<file path="src/rtl/mioc_pkg.sv">
// Shared types and helpers for the MIOC flop-cell driver.
// Optional glitch monitor in the top is enabled by MIOC_FLOP_DRIVER_GLITCH_CHK_EN.
package mioc_pkg;

  localparam int MIOC_CNT_W = 8;

  typedef enum logic [1:0] {
    MIOC_OP_WRITE = 2'b00,
    MIOC_OP_CLEAR = 2'b01,
    MIOC_OP_SET   = 2'b10,
    MIOC_OP_READ  = 2'b11
  } mioc_op_e;

  typedef enum logic [2:0] {
    ST_IDLE,
    ST_SETUP,
    ST_STROBE,
    ST_HOLD,
    ST_ASSERT,
    ST_SETTLE,
    ST_RESP
  } mioc_state_e;

  // Counter reload for a phase lasting cyc cycles; a zero length still lasts one cycle.
  function automatic logic [MIOC_CNT_W-1:0] mioc_load(input int cyc);
    if (cyc <= 1) return '0;
    return MIOC_CNT_W'(cyc - 1);
  endfunction

  // Response check: q and qb must disagree, and q must match what the command intended.
  function automatic logic mioc_check_fail(input mioc_op_e op, input logic data,
                                           input logic sq, input logic sqb);
    logic fail;
    fail = (sq == sqb);
    case (op)
      MIOC_OP_WRITE: fail = fail | (sq != data);
      MIOC_OP_SET:   fail = fail | (sq != 1'b1);
      MIOC_OP_CLEAR: fail = fail | (sq != 1'b0);
      default:       fail = fail;
    endcase
    return fail;
  endfunction

endpackage

</file>
<file path="src/rtl/mioc_flop_driver_if.sv">
// Command/response handshake between the control logic (master) and the flop driver (slave).
interface mioc_flop_driver_if;
  logic       cmd_valid;
  logic       cmd_ready;
  logic [1:0] cmd_op;
  logic       cmd_data;
  logic       rsp_valid;
  logic       rsp_ready;
  logic       rsp_q;
  logic       rsp_err;

  modport master (
    output cmd_valid, cmd_op, cmd_data, rsp_ready,
    input  cmd_ready, rsp_valid, rsp_q, rsp_err
  );

  modport slave (
    input  cmd_valid, cmd_op, cmd_data, rsp_ready,
    output cmd_ready, rsp_valid, rsp_q, rsp_err
  );
endinterface

</file>
<file path="src/rtl/mioc_sync2.sv">
// Two-flop synchroniser for an asynchronous single-bit input.
module mioc_sync2 (
  input  logic clk,
  input  logic rst_n,
  input  logic d,
  output logic q
);
  logic meta_reg;
  logic sync_reg;

  always_ff @(posedge clk or negedge rst_n) begin
    if (!rst_n) begin
      meta_reg <= 1'b0;
      sync_reg <= 1'b0;
    end else begin
      meta_reg <= d;
      sync_reg <= meta_reg;
    end
  end

  assign q = sync_reg;
endmodule

</file>
<file path="src/rtl/mioc_flop_driver.sv">
// Turns write/set/clear/read commands into timed pin waveforms for one MIOC flop cell
// and returns a checked readback. Glitch monitor: define MIOC_FLOP_DRIVER_GLITCH_CHK_EN.
module mioc_flop_driver
  import mioc_pkg::*;
#(
  parameter int SETUP_CYC = 2,
  parameter int PULSE_CYC = 2,
  parameter int HOLD_CYC  = 1,
  parameter int SYNC_CYC  = 3
) (
  input  logic                clk,
  input  logic                rst_n,
  mioc_flop_driver_if.slave   bus,
  output logic                drv_in1,
  output logic                drv_in2,
  output logic                drv_in3,
  output logic                drv_in4,
  input  logic                mon_q,
  input  logic                mon_qb,
  output logic                err_sticky
);

  localparam logic [MIOC_CNT_W-1:0] SETUP_LD = mioc_load(SETUP_CYC);
  localparam logic [MIOC_CNT_W-1:0] PULSE_LD = mioc_load(PULSE_CYC);
  localparam logic [MIOC_CNT_W-1:0] HOLD_LD  = mioc_load(HOLD_CYC);
  localparam logic [MIOC_CNT_W-1:0] SYNC_LD  = mioc_load(SYNC_CYC);

  logic [1:0] mon_vec;
  logic [1:0] sync_vec;
  logic       sq;
  logic       sqb;

  assign mon_vec = {mon_qb, mon_q};

  for (genvar gi = 0; gi < 2; gi++) begin : g_sync
    mioc_sync2 u_sync (
      .clk   (clk),
      .rst_n (rst_n),
      .d     (mon_vec[gi]),
      .q     (sync_vec[gi])
    );
  end

  assign sq  = sync_vec[0];
  assign sqb = sync_vec[1];

  mioc_state_e           state_reg;
  logic [MIOC_CNT_W-1:0] cnt_reg;
  mioc_op_e              op_reg;
  logic                  data_reg;
  logic                  cmd_ready_reg;
  logic                  rsp_valid_reg;
  logic                  rsp_q_reg;
  logic                  rsp_err_reg;
  logic                  in1_reg;
  logic                  in2_reg;
  logic                  in3_reg;
  logic                  in4_reg;

  always_ff @(posedge clk or negedge rst_n) begin
    if (!rst_n) begin
      state_reg     <= ST_IDLE;
      cnt_reg       <= '0;
      op_reg        <= MIOC_OP_READ;
      data_reg      <= 1'b0;
      cmd_ready_reg <= 1'b1;
      rsp_valid_reg <= 1'b0;
      rsp_q_reg     <= 1'b0;
      rsp_err_reg   <= 1'b0;
      in1_reg       <= 1'b1;
      in2_reg       <= 1'b0;
      in3_reg       <= 1'b0;
      in4_reg       <= 1'b1;
    end else begin
      case (state_reg)
        ST_IDLE: begin
          if (bus.cmd_valid) begin
            op_reg        <= mioc_op_e'(bus.cmd_op);
            data_reg      <= bus.cmd_data;
            cmd_ready_reg <= 1'b0;
            case (mioc_op_e'(bus.cmd_op))
              MIOC_OP_WRITE: begin
                state_reg <= ST_SETUP;
                cnt_reg   <= SETUP_LD;
                in3_reg   <= bus.cmd_data;
              end
              MIOC_OP_CLEAR: begin
                state_reg <= ST_ASSERT;
                cnt_reg   <= PULSE_LD;
                in1_reg   <= 1'b0;
              end
              MIOC_OP_SET: begin
                state_reg <= ST_ASSERT;
                cnt_reg   <= PULSE_LD;
                in4_reg   <= 1'b0;
              end
              default: begin
                // READ skips the pins entirely and answers from the synchroniser.
                state_reg     <= ST_RESP;
                cnt_reg       <= '0;
                rsp_valid_reg <= 1'b1;
                rsp_q_reg     <= sq;
                rsp_err_reg   <= mioc_check_fail(MIOC_OP_READ, 1'b0, sq, sqb);
              end
            endcase
          end
        end
        ST_SETUP: begin
          if (cnt_reg == '0) begin
            state_reg <= ST_STROBE;
            cnt_reg   <= PULSE_LD;
            in2_reg   <= 1'b1;
          end else begin
            cnt_reg <= cnt_reg - 1'b1;
          end
        end
        ST_STROBE: begin
          // The falling strobe at this exit is the flop's capture point.
          if (cnt_reg == '0) begin
            state_reg <= ST_HOLD;
            cnt_reg   <= HOLD_LD;
            in2_reg   <= 1'b0;
          end else begin
            cnt_reg <= cnt_reg - 1'b1;
          end
        end
        ST_HOLD: begin
          if (cnt_reg == '0) begin
            state_reg <= ST_SETTLE;
            cnt_reg   <= SYNC_LD;
          end else begin
            cnt_reg <= cnt_reg - 1'b1;
          end
        end
        ST_ASSERT: begin
          if (cnt_reg == '0) begin
            state_reg <= ST_SETTLE;
            cnt_reg   <= SYNC_LD;
            in1_reg   <= 1'b1;
            in4_reg   <= 1'b1;
          end else begin
            cnt_reg <= cnt_reg - 1'b1;
          end
        end
        ST_SETTLE: begin
          if (cnt_reg == '0) begin
            state_reg     <= ST_RESP;
            cnt_reg       <= '0;
            rsp_valid_reg <= 1'b1;
            rsp_q_reg     <= sq;
            rsp_err_reg   <= mioc_check_fail(op_reg, data_reg, sq, sqb);
          end else begin
            cnt_reg <= cnt_reg - 1'b1;
          end
        end
        ST_RESP: begin
          if (bus.rsp_ready) begin
            state_reg     <= ST_IDLE;
            cnt_reg       <= '0;
            rsp_valid_reg <= 1'b0;
            cmd_ready_reg <= 1'b1;
          end
        end
        default: begin
          state_reg <= ST_IDLE;
          cnt_reg   <= '0;
        end
      endcase
    end
  end

  assign bus.cmd_ready = cmd_ready_reg;
  assign bus.rsp_valid = rsp_valid_reg;
  assign bus.rsp_q     = rsp_q_reg;
  assign bus.rsp_err   = rsp_err_reg;
  assign drv_in1       = in1_reg;
  assign drv_in2       = in2_reg;
  assign drv_in3       = in3_reg;
  assign drv_in4       = in4_reg;

`ifdef MIOC_FLOP_DRIVER_GLITCH_CHK_EN
  logic        sq_d_reg;
  mioc_state_e state_d_reg;
  logic [1:0]  warm_reg;
  logic        sticky_reg;
  logic        watched;

  // A change within one residency of IDLE/RESP is a change versus the entry value.
  assign watched = (state_reg == ST_IDLE) || (state_reg == ST_RESP);

  always_ff @(posedge clk or negedge rst_n) begin
    if (!rst_n) begin
      sq_d_reg    <= 1'b0;
      state_d_reg <= ST_IDLE;
      warm_reg    <= '0;
      sticky_reg  <= 1'b0;
    end else begin
      sq_d_reg    <= sq;
      state_d_reg <= state_reg;
      // The synchroniser is still filling for the first cycles after reset.
      if (warm_reg != 2'd3) warm_reg <= warm_reg + 1'b1;
      if (watched && (state_reg == state_d_reg) && (warm_reg == 2'd3) && (sq != sq_d_reg))
        sticky_reg <= 1'b1;
    end
  end

  assign err_sticky = sticky_reg;
`else
  assign err_sticky = 1'b0;
`endif

endmodule

</file>
<file path="src/flat_wrapper.sv">
// flat-port wrapper written by rule: the top's interface ports become plain ports
module mioc_flop_driver_flat import mioc_pkg::*;
#(
  parameter int SETUP_CYC = 2,
  parameter int PULSE_CYC = 2,
  parameter int HOLD_CYC  = 1,
  parameter int SYNC_CYC  = 3
)
  (clk, rst_n, drv_in1, drv_in2, drv_in3, drv_in4, mon_q, mon_qb, err_sticky, bus_cmd_valid, bus_cmd_op, bus_cmd_data, bus_rsp_ready, bus_cmd_ready, bus_rsp_valid, bus_rsp_q, bus_rsp_err);
  mioc_flop_driver_if bus_i ();
  input  logic clk;
  input  logic rst_n;
  output logic drv_in1;
  output logic drv_in2;
  output logic drv_in3;
  output logic drv_in4;
  input  logic mon_q;
  input  logic mon_qb;
  output logic err_sticky;
  input wire logic [$bits(bus_i.cmd_valid)-1:0] bus_cmd_valid;
  input wire logic [$bits(bus_i.cmd_op)-1:0] bus_cmd_op;
  input wire logic [$bits(bus_i.cmd_data)-1:0] bus_cmd_data;
  input wire logic [$bits(bus_i.rsp_ready)-1:0] bus_rsp_ready;
  output wire logic [$bits(bus_i.cmd_ready)-1:0] bus_cmd_ready;
  output wire logic [$bits(bus_i.rsp_valid)-1:0] bus_rsp_valid;
  output wire logic [$bits(bus_i.rsp_q)-1:0] bus_rsp_q;
  output wire logic [$bits(bus_i.rsp_err)-1:0] bus_rsp_err;
  assign bus_i.cmd_valid = bus_cmd_valid;
  assign bus_i.cmd_op = bus_cmd_op;
  assign bus_i.cmd_data = bus_cmd_data;
  assign bus_i.rsp_ready = bus_rsp_ready;
  assign bus_cmd_ready = bus_i.cmd_ready;
  assign bus_rsp_valid = bus_i.rsp_valid;
  assign bus_rsp_q = bus_i.rsp_q;
  assign bus_rsp_err = bus_i.rsp_err;
  mioc_flop_driver #(.SETUP_CYC(SETUP_CYC), .PULSE_CYC(PULSE_CYC), .HOLD_CYC(HOLD_CYC), .SYNC_CYC(SYNC_CYC)) u_core (.clk(clk), .rst_n(rst_n), .bus(bus_i), .drv_in1(drv_in1), .drv_in2(drv_in2), .drv_in3(drv_in3), .drv_in4(drv_in4), .mon_q(mon_q), .mon_qb(mon_qb), .err_sticky(err_sticky));
endmodule
</file>
<file path="config.mk">
export PLATFORM = asap7
export DESIGN_NAME = mioc_flop_driver_flat
export DESIGN_NICKNAME = d
export VERILOG_FILES = /design/src/rtl/mioc_pkg.sv /design/src/rtl/mioc_flop_driver_if.sv /design/src/rtl/mioc_sync2.sv /design/src/rtl/mioc_flop_driver.sv /design/src/flat_wrapper.sv
export SDC_FILE = /design/constraint.sdc
export NUM_CORES = 1
export LEC_CHECK = 0
export ABC_CLOCK_PERIOD_IN_PS = 224
export BUFFER_PORTS_ARGS = -buffer_cell BUFx2_ASAP7_75t_R
export CAP_MARGIN = 20
export CORE_MARGIN = 0.5
export CORE_UTILIZATION = 30
export CORNER = BC
export DETAILED_ROUTE_END_ITERATION = 10
export REMOVE_ABC_BUFFERS = 1
export SLEW_MARGIN = 10
export SYNTH_ARGS = -nofsm -noshare
export SYNTH_HDL_FRONTEND = slang
export SYNTH_SLANG_ARGS = --single-unit
</file>
<file path="constraint.sdc">
# times in ps, capacitances in fF
create_clock -name clk -period 224 [get_ports clk]
set_input_delay 33.6 -clock clk [delete_from_list [all_inputs] [get_ports clk]]
set_output_delay 33.6 -clock clk [all_outputs]
set_load 0.5 [all_outputs]
</file>
==> metrics.txt, run 1 <==
status=finished clean; Via density=5.61; wire length per cell=around 1.4 um; # nets final=203; gr ovfl total=0; Root Buffer=BUFx2; Max Slew Vio Count=0; CTS buffer count=3; largest net degree at the start of global routing=27; peak supply drop=around 0.0066 V; Max FO, Critical Path=10; clock power share=8.4%; number of fill cells=335; Worst EP arrival=234 ps; combinational power share=between 50% and 60%; GP Congestion=approximately 0.53; starting density of the core=31.0%; Residual DRC=0; Yosys cell types=28; Seq pwr share=33.6%; Final Skew=between 4 and 5 ps; Int Pwr=around 0.00054 W; Max Cap Viol=0; I/O pins=18; Setup CP Type=flop to flop; Mean Syn Cell Area=0.140 um2; site row count=30; post-CTS setup repair buffer count=0; vias in the first global route=between 1k and 1.5k; DIE WIDTH=around 9.3 um; slew margin rel.=a little under three quarters; IO buf count=16; fin cells=around 250; drt pass-1 iters=3; Ant. Diodes=0; Switching Fraction=40.5%; Fin. Hold Viols=0; first-pass GRT wire length=around 600 um; Placed Area=between 20 and 25 um2; Tmin final=208 ps; clock slew at reported path FFs=roughly 35 ps; HPWL Detailed=between 200 and 300 um; final setup fails=0; Synth async-reset ratio=100%; Worst Path Required=around 250 ps; H-tree Lvls=1; register area=just under 10 um2; Core Footprint=around 67 um2; total track usage=roughly 5.3%; Net Sw Power=0.000369 W; Synth Register Bits=26; CTS tree=built; Post-DRT Antenna Nets=0; share of the yosys chip area belonging to registers=about 47%; hold buffer count at CTS=2; Top FF cell, synth=DFFASRHQNx1; max reg flops=8; Max Root-Sink Buffers=2; P&R area growth vs syn=19.6%; Vias=around 1.4k; WL final=roughly 350 um; Worst-Skew Late Latency=between 30 and 40 ps; crit start category=flop; worst slew pin tran=~90 ps; Min-Delay Path Class=input port to flop; area of the die=86.9 um2; CP endpoint kind=flop; # clock sinks=26; R2R setup slack=16 ps; post-CTS resize count=0; Ys Warns=1; Tcrit/Tclk final=around 93%; area of the mapped netlist=between 20 and 25 um2; leakage power=11.0 nW; Inst Count DP=about 250; most frequent cells in the layout=26 x INVx1, 26 x DFFASRHQNx1, 26 x TIEHIx1; Post-Syn Instances=around 150; Max Freq=around 4800 MHz; Multi-input gate area=roughly 9 um2; share of layout cells above drive strength 1=24.9%; initial drt markers=42; RSZ-0062 raised after global routing=false; final instance area=between 20 and 25 um2; die height=between 9 and 10 um; Pwr Density=~37,000 nW/um2
[cells in the mapped netlist, drive strengths merged (2+ instances only)]
master,number,area [um2]
DFFASRHQN,26,9.86
BUF,6,0.729
XNOR2,3,0.510
NOR2,8,0.700
NAND2,7,0.612
AOI211,2,0.350
OR3,9,0.787
OA211,4,0.467
INV,26,1.14
AO21,15,1.33
OAI21,4,0.467
AND3,7,0.627
AND2,8,0.758
AND4,2,0.204
OA21,5,0.510
AO32,5,0.583
AOI21,5,0.583
[final timing paths]
| check | startpoint | end | cells past startpoint |
|---|---|---|---|
| setup / recovery | u_core.state_reg[1]$_DFFE_PN0P_ | u_core.cnt_reg[6]$_DFFE_PN0P_ | 5 |
| hold / removal | mon_q | u_core.g_sync[0].u_sync.meta_reg$_DFF_PN0_ | 2 |
| setup reg to reg | u_core.state_reg[1]$_DFFE_PN0P_ | u_core.cnt_reg[6]$_DFFE_PN0P_ | 5 |
| hold reg to reg | u_core.g_sync[0].u_sync.meta_reg$_DFF_PN0_ | u_core.g_sync[0].u_sync.q$_DFF_PN0_ | 1 |
| max in group asynchronous | rst_n | u_core.op_reg[1]$_DFFE_PN1P_ | 1 |
| min in group asynchronous | rst_n | u_core.bus.rsp_valid$_DFFE_PN0P_ | 1 |
[kinds of logic (layout without fill, tap and decap cells)]
kind of cell           count (synthesis)  in the layout  share of synthesized area (%)
buffers and inverters                 32             52                           8.98
other                                  2             27                          0.421
AND/OR/NAND/NOR                       43             43                           18.7
flip-flops                            26             26                           47.4
XOR/XNOR                               3              3                           2.46
AO/OA/AOI/OAI                         42             42                           22.0
[power by group through the flow]
stage	registers (W)	clock network, W	logic, W
after floorplan	0.000328	0	0.000413
after global placement	0.000311	0	0.000527
after detailed placement	0.000312	0	0.000529
after CTS	0.000307	0.0000793	0.000531
after global routing	0.000311	0.0000823	0.000556
final	0.000306	0.0000760	0.000528
[per-layer routing]
| layer | track usage, % | wire [um] | up-vias |
|---|---|---|---|
| M6 | 0 | 0 | 0 |
| M3 | 10.8 | 175 | 63 |
| M4 | 1.27 | 22 | 11 |
| M2 | 12.5 | 146 | 795 |
| M7 | 0 | 0 | - |
| M5 | 1.52 | 7 | 0 |
| M1 | - | - | 551 |
[through the flow]
step / setup slack [ps] / hold slack (ps) / TNS, ps / power [W] / util [%]
global placement: 24.7 / 31.1 / 0 / 0.000838 / 36.5
finish: 15.9 / 1.99 / 0 / 0.000910 / 37.1
floorplan: -4.47 / 7.81 / -4.47 / 0.000741 / -
global route: 10.6 / 0.863 / 0 / 0.000950 / 37.1
detailed placement: 22.6 / 31.8 / 0 / 0.000841 / 36.5
CTS: 16.3 / 1.34 / 0 / 0.000917 / 37.1
[area by class of cell]
| type | count | share of cell area (%) |
|---|---|---|
| flip-flops and latches | 26 | 39.7 |
| multi-input cells | 88 | 36.1 |
| well taps | 60 | 7.04 |
| repair buffers | 22 | 6.69 |
| tie cells | 27 | 4.75 |
| inverters | 26 | 4.58 |
| clock buffers | 3 | 0.880 |
| clock inverters | 1 | 0.293 |
[critical path, stage by stage (launching register included)]
cell         delay (ps)
DFFASRHQNx1          60
AND3x2               22
AO32x1               42
OR4x2                42
XNOR2x1              12
AND2x4               15
Note: power is estimated with default switching activity, not from simulation.
==> run 2: changes to the inputs <==
Settings changed: SYNTH_HIERARCHICAL set to 1, SYNTH_MINIMUM_KEEP_SIZE set to 0.
==> run 2 against run 1 <==
Compared with the run above: largest cell class unchanged; critical path depth stayed put; hold slack better by 1.0 ps; design area rose by 0.59%; sequential cell count is the same; sequential power shrank 57%; combinational power down 97%; synthesized cell count shrank 1.4%; clock power rose by 2%; sequential share of layout area fell by 0.23 points; highest routed layer unchanged; die area rose by 1.1%.
==> metrics.txt, run 2 <==
status=finished clean; Multi-input gate area=9.19 um2 (+2.4%); Residual DRC=0 (unchanged); GP Congestion=0.525 (-1.1%); Synth async-reset ratio=100% (unchanged); I/O pins=18 (unchanged); Max Cap Viol=0 (unchanged); post-CTS resize count=0 (unchanged); H-tree Lvls=1 (unchanged); Mean Syn Cell Area=0.144 um2 (+2.7%); die height=9.37 um (+0.57%); Pwr Density=9100 nW/um2 (-75%); CP endpoint kind=flop; register area=9.86 um2 (unchanged); peak supply drop=0.00265 V (-60%); share of the yosys chip area belonging to registers=46.8% (-0.59 points); area of the die=87.9 um2 (+1.1%); leakage power=14.1 nW (+28%); post-CTS setup repair buffer count=0 (unchanged); Min-Delay Path Class=input port to async pin; Max Slew Vio Count=0 (unchanged); max reg flops=8 (unchanged); Synth Register Bits=26 (unchanged); area of the mapped netlist=21.0 um2 (+1.3%); clock slew at reported path FFs=35 ps (about the same); first-pass GRT wire length=588 um (-2.0%); Top FF cell, synth=DFFASRHQNx1; site row count=30 (unchanged); # nets final=199 (-2.0%); DIE WIDTH=9.37 um (+0.57%); Post-DRT Antenna Nets=0 (unchanged); WL final=335 um (-4.8%); post-synth top area cell=DFFASRHQNx1; initial drt markers=23 (-45%); Worst Path Required=249 ps (about the same); Ant. Diodes=0 (unchanged); CTS tree=built; Post-Syn Instances=146 (-1.4%); Setup TNS Final=0 ps (unchanged); Fin. Hold Viols=0 (unchanged); final setup fails=0 (unchanged); Ys Warns=35 (+34); P&R area growth vs syn=18.8%; total track usage=5.19% (-0.15 points); top cell type's share of synthesized area=46.8% (-0.59 points); hold buffer count at CTS=2 (unchanged); Core Footprint=67.4 um2 (+0.65%); HPWL Detailed=251 um (-8.3%); final core occ=37.1% (about the same); Tmin final=201 ps (-6.66 ps); CTS buffer count=3 (unchanged); Worst-Skew Late Latency=39 ps (about the same); gr ovfl total=0 (unchanged); Tcrit/Tclk final=89.9% (-3.0 points); IO buf count=16 (unchanged); Max Root-Sink Buffers=2 (unchanged); starting density of the core=31.2% (+0.19 points); most area-consuming cells after synthesis=DFFASRHQNx1 47%, OA21x2 5.3%, AOI21x1 5.0%; vias in the first global route=1,343 (+2.4%); Final Skew=4.29 ps (+0.260 ps); Root Buffer=BUFx2; wire length per cell=1.35 um (-3.3%); # clock sinks=26 (unchanged); slew margin rel.=71.5% (+0.18 points); Max FO, Critical Path=10 (unchanged); Vias=1,390 (-2.1%); worst slew pin tran=91.2 ps (-0.561 ps); crit start category=flop; Worst EP arrival=227 ps (-7 ps); most frequent cells after synthesis=26 x DFFASRHQNx1, 15 x INVx1, 11 x AND3x1, 11 x OA21x2; share of layout cells above drive strength 1=32.3% (+7.4 points); Yosys cell types=32 (+14%); Max Freq=4970 MHz (+3.3%); RSZ-0062 raised after global routing=false; most numerous cell in the Yosys netlist=DFFASRHQNx1; most frequent cells in the layout=26 x DFFASRHQNx1, 26 x TIEHIx1, 23 x BUFx2; number of fill cells=346 (+3.3%); Setup CP Type=flop to flop; largest net degree at the start of global routing=27 (unchanged); drt pass-1 iters=2 (-1); Power Total=0.000227 W (-75%); Via density=5.58 (-0.54%)
-- run 2: power breakdown --
part	switching [W]	total [W]	internal (W)	leakage, nW
logic	0.0000118	0.0000170	0.00000523	10.8
clock network	0.0000562	0.0000773	0.0000211	0.179
registers	0.00000105	0.000133	0.000132	3.11
-- run 2: layout make-up --
type	instances	share of cell area, %
sequential	26	39.4
clock buffer	3	0.875
timing repair buffer	23	6.88
tie	27	4.73
multi-input combinational	89	36.8
tap	60	7.00
clock inverter	1	0.292
inverter	20	4.03
-- run 2: cell families after synthesis --
family,Yosys count,share of synthesized area (%)
xor gates and xnor gates,2,1.52
AOI/OAI and AO/OA,44,23.3
other,4,0.832
buffers and inverters,27,8.66
DFF,26,46.8
and+or+nand+nor,43,18.8
-- run 2: final timing paths --
kind	depth (start not counted)	start	to	slack (ps)
max	5	u_core/state_reg[2]$_DFFE_PN0P_	u_core/cnt_reg[1]$_DFFE_PN0P_	23
min	1	rst_n	u_core/drv_in2$_DFFE_PN0P_	3
max reg2reg	5	u_core/state_reg[2]$_DFFE_PN0P_	u_core/cnt_reg[1]$_DFFE_PN0P_	23
min reg2reg	1	u_core/g_sync[1].u_sync/meta_reg$_DFF_PN0_	u_core/g_sync[1].u_sync/q$_DFF_PN0_	35
max in group asynchronous	1	rst_n	u_core/op_reg[0]$_DFFE_PN1P_	176
min in group clk	2	bus_cmd_data	u_core/data_reg$_DFFE_PN0P_	5
-- run 2: worst max-delay path, stage by stage, from the launching register on --
cell and delay, ps:
DFFASRHQNx1 67, OR3x1 28, OA21x2 19, OR2x2 31, OA211x2 35, NOR2x2 7
-- run 2: metrics by stage --
stage | hold slack (ps) | setup slack [ps] | instances | cell area, um2
6_report | 2.99 | 22.6 | 249 | 25.0
5_1_grt | 2.23 | 16.3 | 249 | 25.0
4_1_cts | 1.14 | 22.9 | 247 | 24.8
3_5_place_dp | 34.5 | 29.1 | 241 | 24.4
3_3_place_gp | 34.4 | 31.4 | 241 | 24.4
2_1_floorplan | 7.81 | 27.4 | 162 | 21.2
-- run 2: routing by layer --
metal | track usage, % | up-vias | routed length, um
M1 | - | 544 | -
M2 | 12.2 | 782 | 144
M3 | 10.1 | 54 | 161
M4 | 1.83 | 10 | 23
M5 | 1.17 | 0 | 5
M6 | 0 | 0 | 0
M7 | 0 | - | 0
==> run 3: changes to the inputs <==
Settings changed: CAP_MARGIN 20 to 10, CTS_BUF_LIST set to BUFx16f_ASAP7_75t_R.
==> run 3 against run 2 <==
Compared with the run above: core utilization rose by 0.67 points; critical path depth did not move; sequential power barely moved; hold slack got worse by 0.090 ps; power rose by 50%; count of clock-buffer cells in the layout did not move; design area rose by 1.8%; fmax rose by 2.4%; largest cell class unchanged; largest power group is now clock.
==> metrics.txt, run 3 (synthesized netlist as in run 2, its figures left out) <==
crit start category=flop; Via density=5.51 (-1.2%); Max FO, Critical Path=10 (unchanged); Top Family by Delay on Critical Path=simple AND/OR/NAND/NOR gates; Inst Count DP=241 (unchanged); initial drt markers=32 (+39%); Setup TNS Final=0 ps (unchanged); max reg flops=8 (unchanged); final instance area=25.4 um2 (+1.8%); site row count=30 (unchanged); slew margin rel.=71.4% (-0.079 points); first-pass GRT wire length=591 um (+0.51%); Max Freq=5090 MHz (+2.4%); final setup fails=0 (unchanged); WP buf/inv=0 (unchanged); Post-DRT Antenna Nets=0 (unchanged); Worst EP arrival=211 ps (-15 ps); CP max stage delay=61 ps (-6 ps); CTS tree=built; IO buf count=16 (unchanged); # nets final=195 (-2.0%); Tcrit/Tclk final=87.8% (-2.1 points); post-CTS setup repair buffer count=0 (unchanged); Ant. Diodes=0 (unchanged); H-tree Lvls=1 (unchanged); share of layout cells above drive strength 1=30.8% (-1.5 points); gr ovfl total=0 (unchanged); Placed Area=24.4 um2 (unchanged); drt pass-1 iters=2 (unchanged); post-place setup slack=29.1 ps (unchanged); I/O pins=18 (unchanged); Tmin final=197 ps (-4.80 ps); crit path max-delay cell type=DFFASRHQNx1; Pwr Density=13,400 nW/um2 (+48%); Worst-Skew Late Latency=29 ps (-9 ps); GP Congestion=0.525 (unchanged); number of fill cells=339 (-2.0%); Worst Path Required=239 ps (-10 ps); # clock sinks=26 (unchanged); starting density of the core=31.2% (unchanged); RSZ-0062 raised after global routing=false; leakage power=14.7 nW (+4.8%); Max Root-Sink Buffers=2 (unchanged); fin cells=245 (-1.6%); wire length per cell=1.37 um (+1.9%); WL final=336 um (+0.30%); CP endpoint kind=flop; Max Slew Vio Count=0 (unchanged); most frequent cells in the layout=26 x DFFASRHQNx1, 26 x TIEHIx1, 16 x BUFx2; die height=9.37 um (unchanged); vias in the first global route=1,338 (-0.37%); Fin. Hold Viols=0 (unchanged); peak supply drop=0.00500 V (+89%); post-CTS resize count=0 (unchanged); critical-path cell list=OR3x1, OA21x2, OR2x2, OA211x2, NOR2x2; largest net degree at the start of global routing=27 (unchanged); Setup CP Type=flop to flop; Core Footprint=67.4 um2 (unchanged); total track usage=5.22% (+0.025 points); Vias=1,351 (-2.8%); HPWL Detailed=251 um (unchanged); register area=9.86 um2 (unchanged); DIE WIDTH=9.37 um (unchanged); Final Skew=1.82 ps (-2.47 ps); Multi-input gate area=9.19 um2 (unchanged); hold buffer count at CTS=0 (-2); Min-Delay Path Class=input port to flop; Max Cap Viol=0 (unchanged); area of the die=87.9 um2 (unchanged); CTS buffer count=3 (unchanged); Root Buffer=BUFx16f; min setup slack post-route=27.4 ps (+4.80 ps); worst slew pin tran=91.4 ps (+0.253 ps); P&R area growth vs syn=20.9%; clock slew at reported path FFs=10 ps (-25 ps); status=finished clean; Residual DRC=0 (unchanged)
[run 3: changes by cell type in the layout (fill, tap and decap cells not counted), sizes merged]
cell	delta
BUF	-4
[run 3: final cells by class]
class	instances	share of cell area (%)
clock buffer	3	3.78
clock inverter	1	0.287
inverter	20	3.95
multi-input combinational	89	36.1
sequential	26	38.7
tap	60	6.88
tie	27	4.64
timing repair buffer	19	5.62
[run 3: through the flow]
step / hold WS, ps / utilization, % / total power, W
6_report: 2.90 / 37.8 / 0.000342
5_1_grt: 1.52 / 37.8 / 0.000350
4_1_cts: 2.76 / 37.8 / 0.000344
3_5_place_dp: 34.5 / 36.2 / 0.000153
3_3_place_gp: 34.4 / 36.2 / 0.000153
2_1_floorplan: 7.81 / - / 0.000145
[run 3: power breakdown]
| group | internal [W] | total [W] | switching (W) |
|---|---|---|---|
| Combinational | 0.00000408 | 0.0000156 | 0.0000115 |
| Sequential | 0.000134 | 0.000135 | 0.00000105 |
| Clock | 0.000125 | 0.000191 | 0.0000667 |
[run 3: worst paths after layout]
kind                                                             from                                          to  slack (ps)  cells past startpoint
max reg2reg                           u_core/state_reg[2]$_DFFE_PN0P_               u_core/cnt_reg[1]$_DFFE_PN0P_          27                      5
max                                   u_core/state_reg[2]$_DFFE_PN0P_               u_core/cnt_reg[1]$_DFFE_PN0P_          27                      5
min                                                             mon_q  u_core/g_sync[0].u_sync/meta_reg$_DFF_PN0_           3                      1
min in group asynchronous                                       rst_n               u_core/cnt_reg[5]$_DFFE_PN0P_          18                      1
min reg2reg                u_core/g_sync[1].u_sync/meta_reg$_DFF_PN0_         u_core/g_sync[1].u_sync/q$_DFF_PN0_          34                      1
max in group asynchronous                                       rst_n                u_core/op_reg[0]$_DFFE_PN1P_         163                      1
[run 3: worst register-to-register path, stage by stage, from the launching register on]
cell and delay, ps:
DFFASRHQNx1 61, OR3x1 28, OA21x2 19, OR2x2 31, OA211x2 36, NOR2x2 8
[run 3: routing by layer]
metal	vias to the layer above	GRT usage [%]	wire, um
M1	536	-	-
M2	755	12.3	145
M3	52	10.2	163
M4	8	1.83	21
M5	0	1.17	5
M6	0	0	0
M7	-	0	0
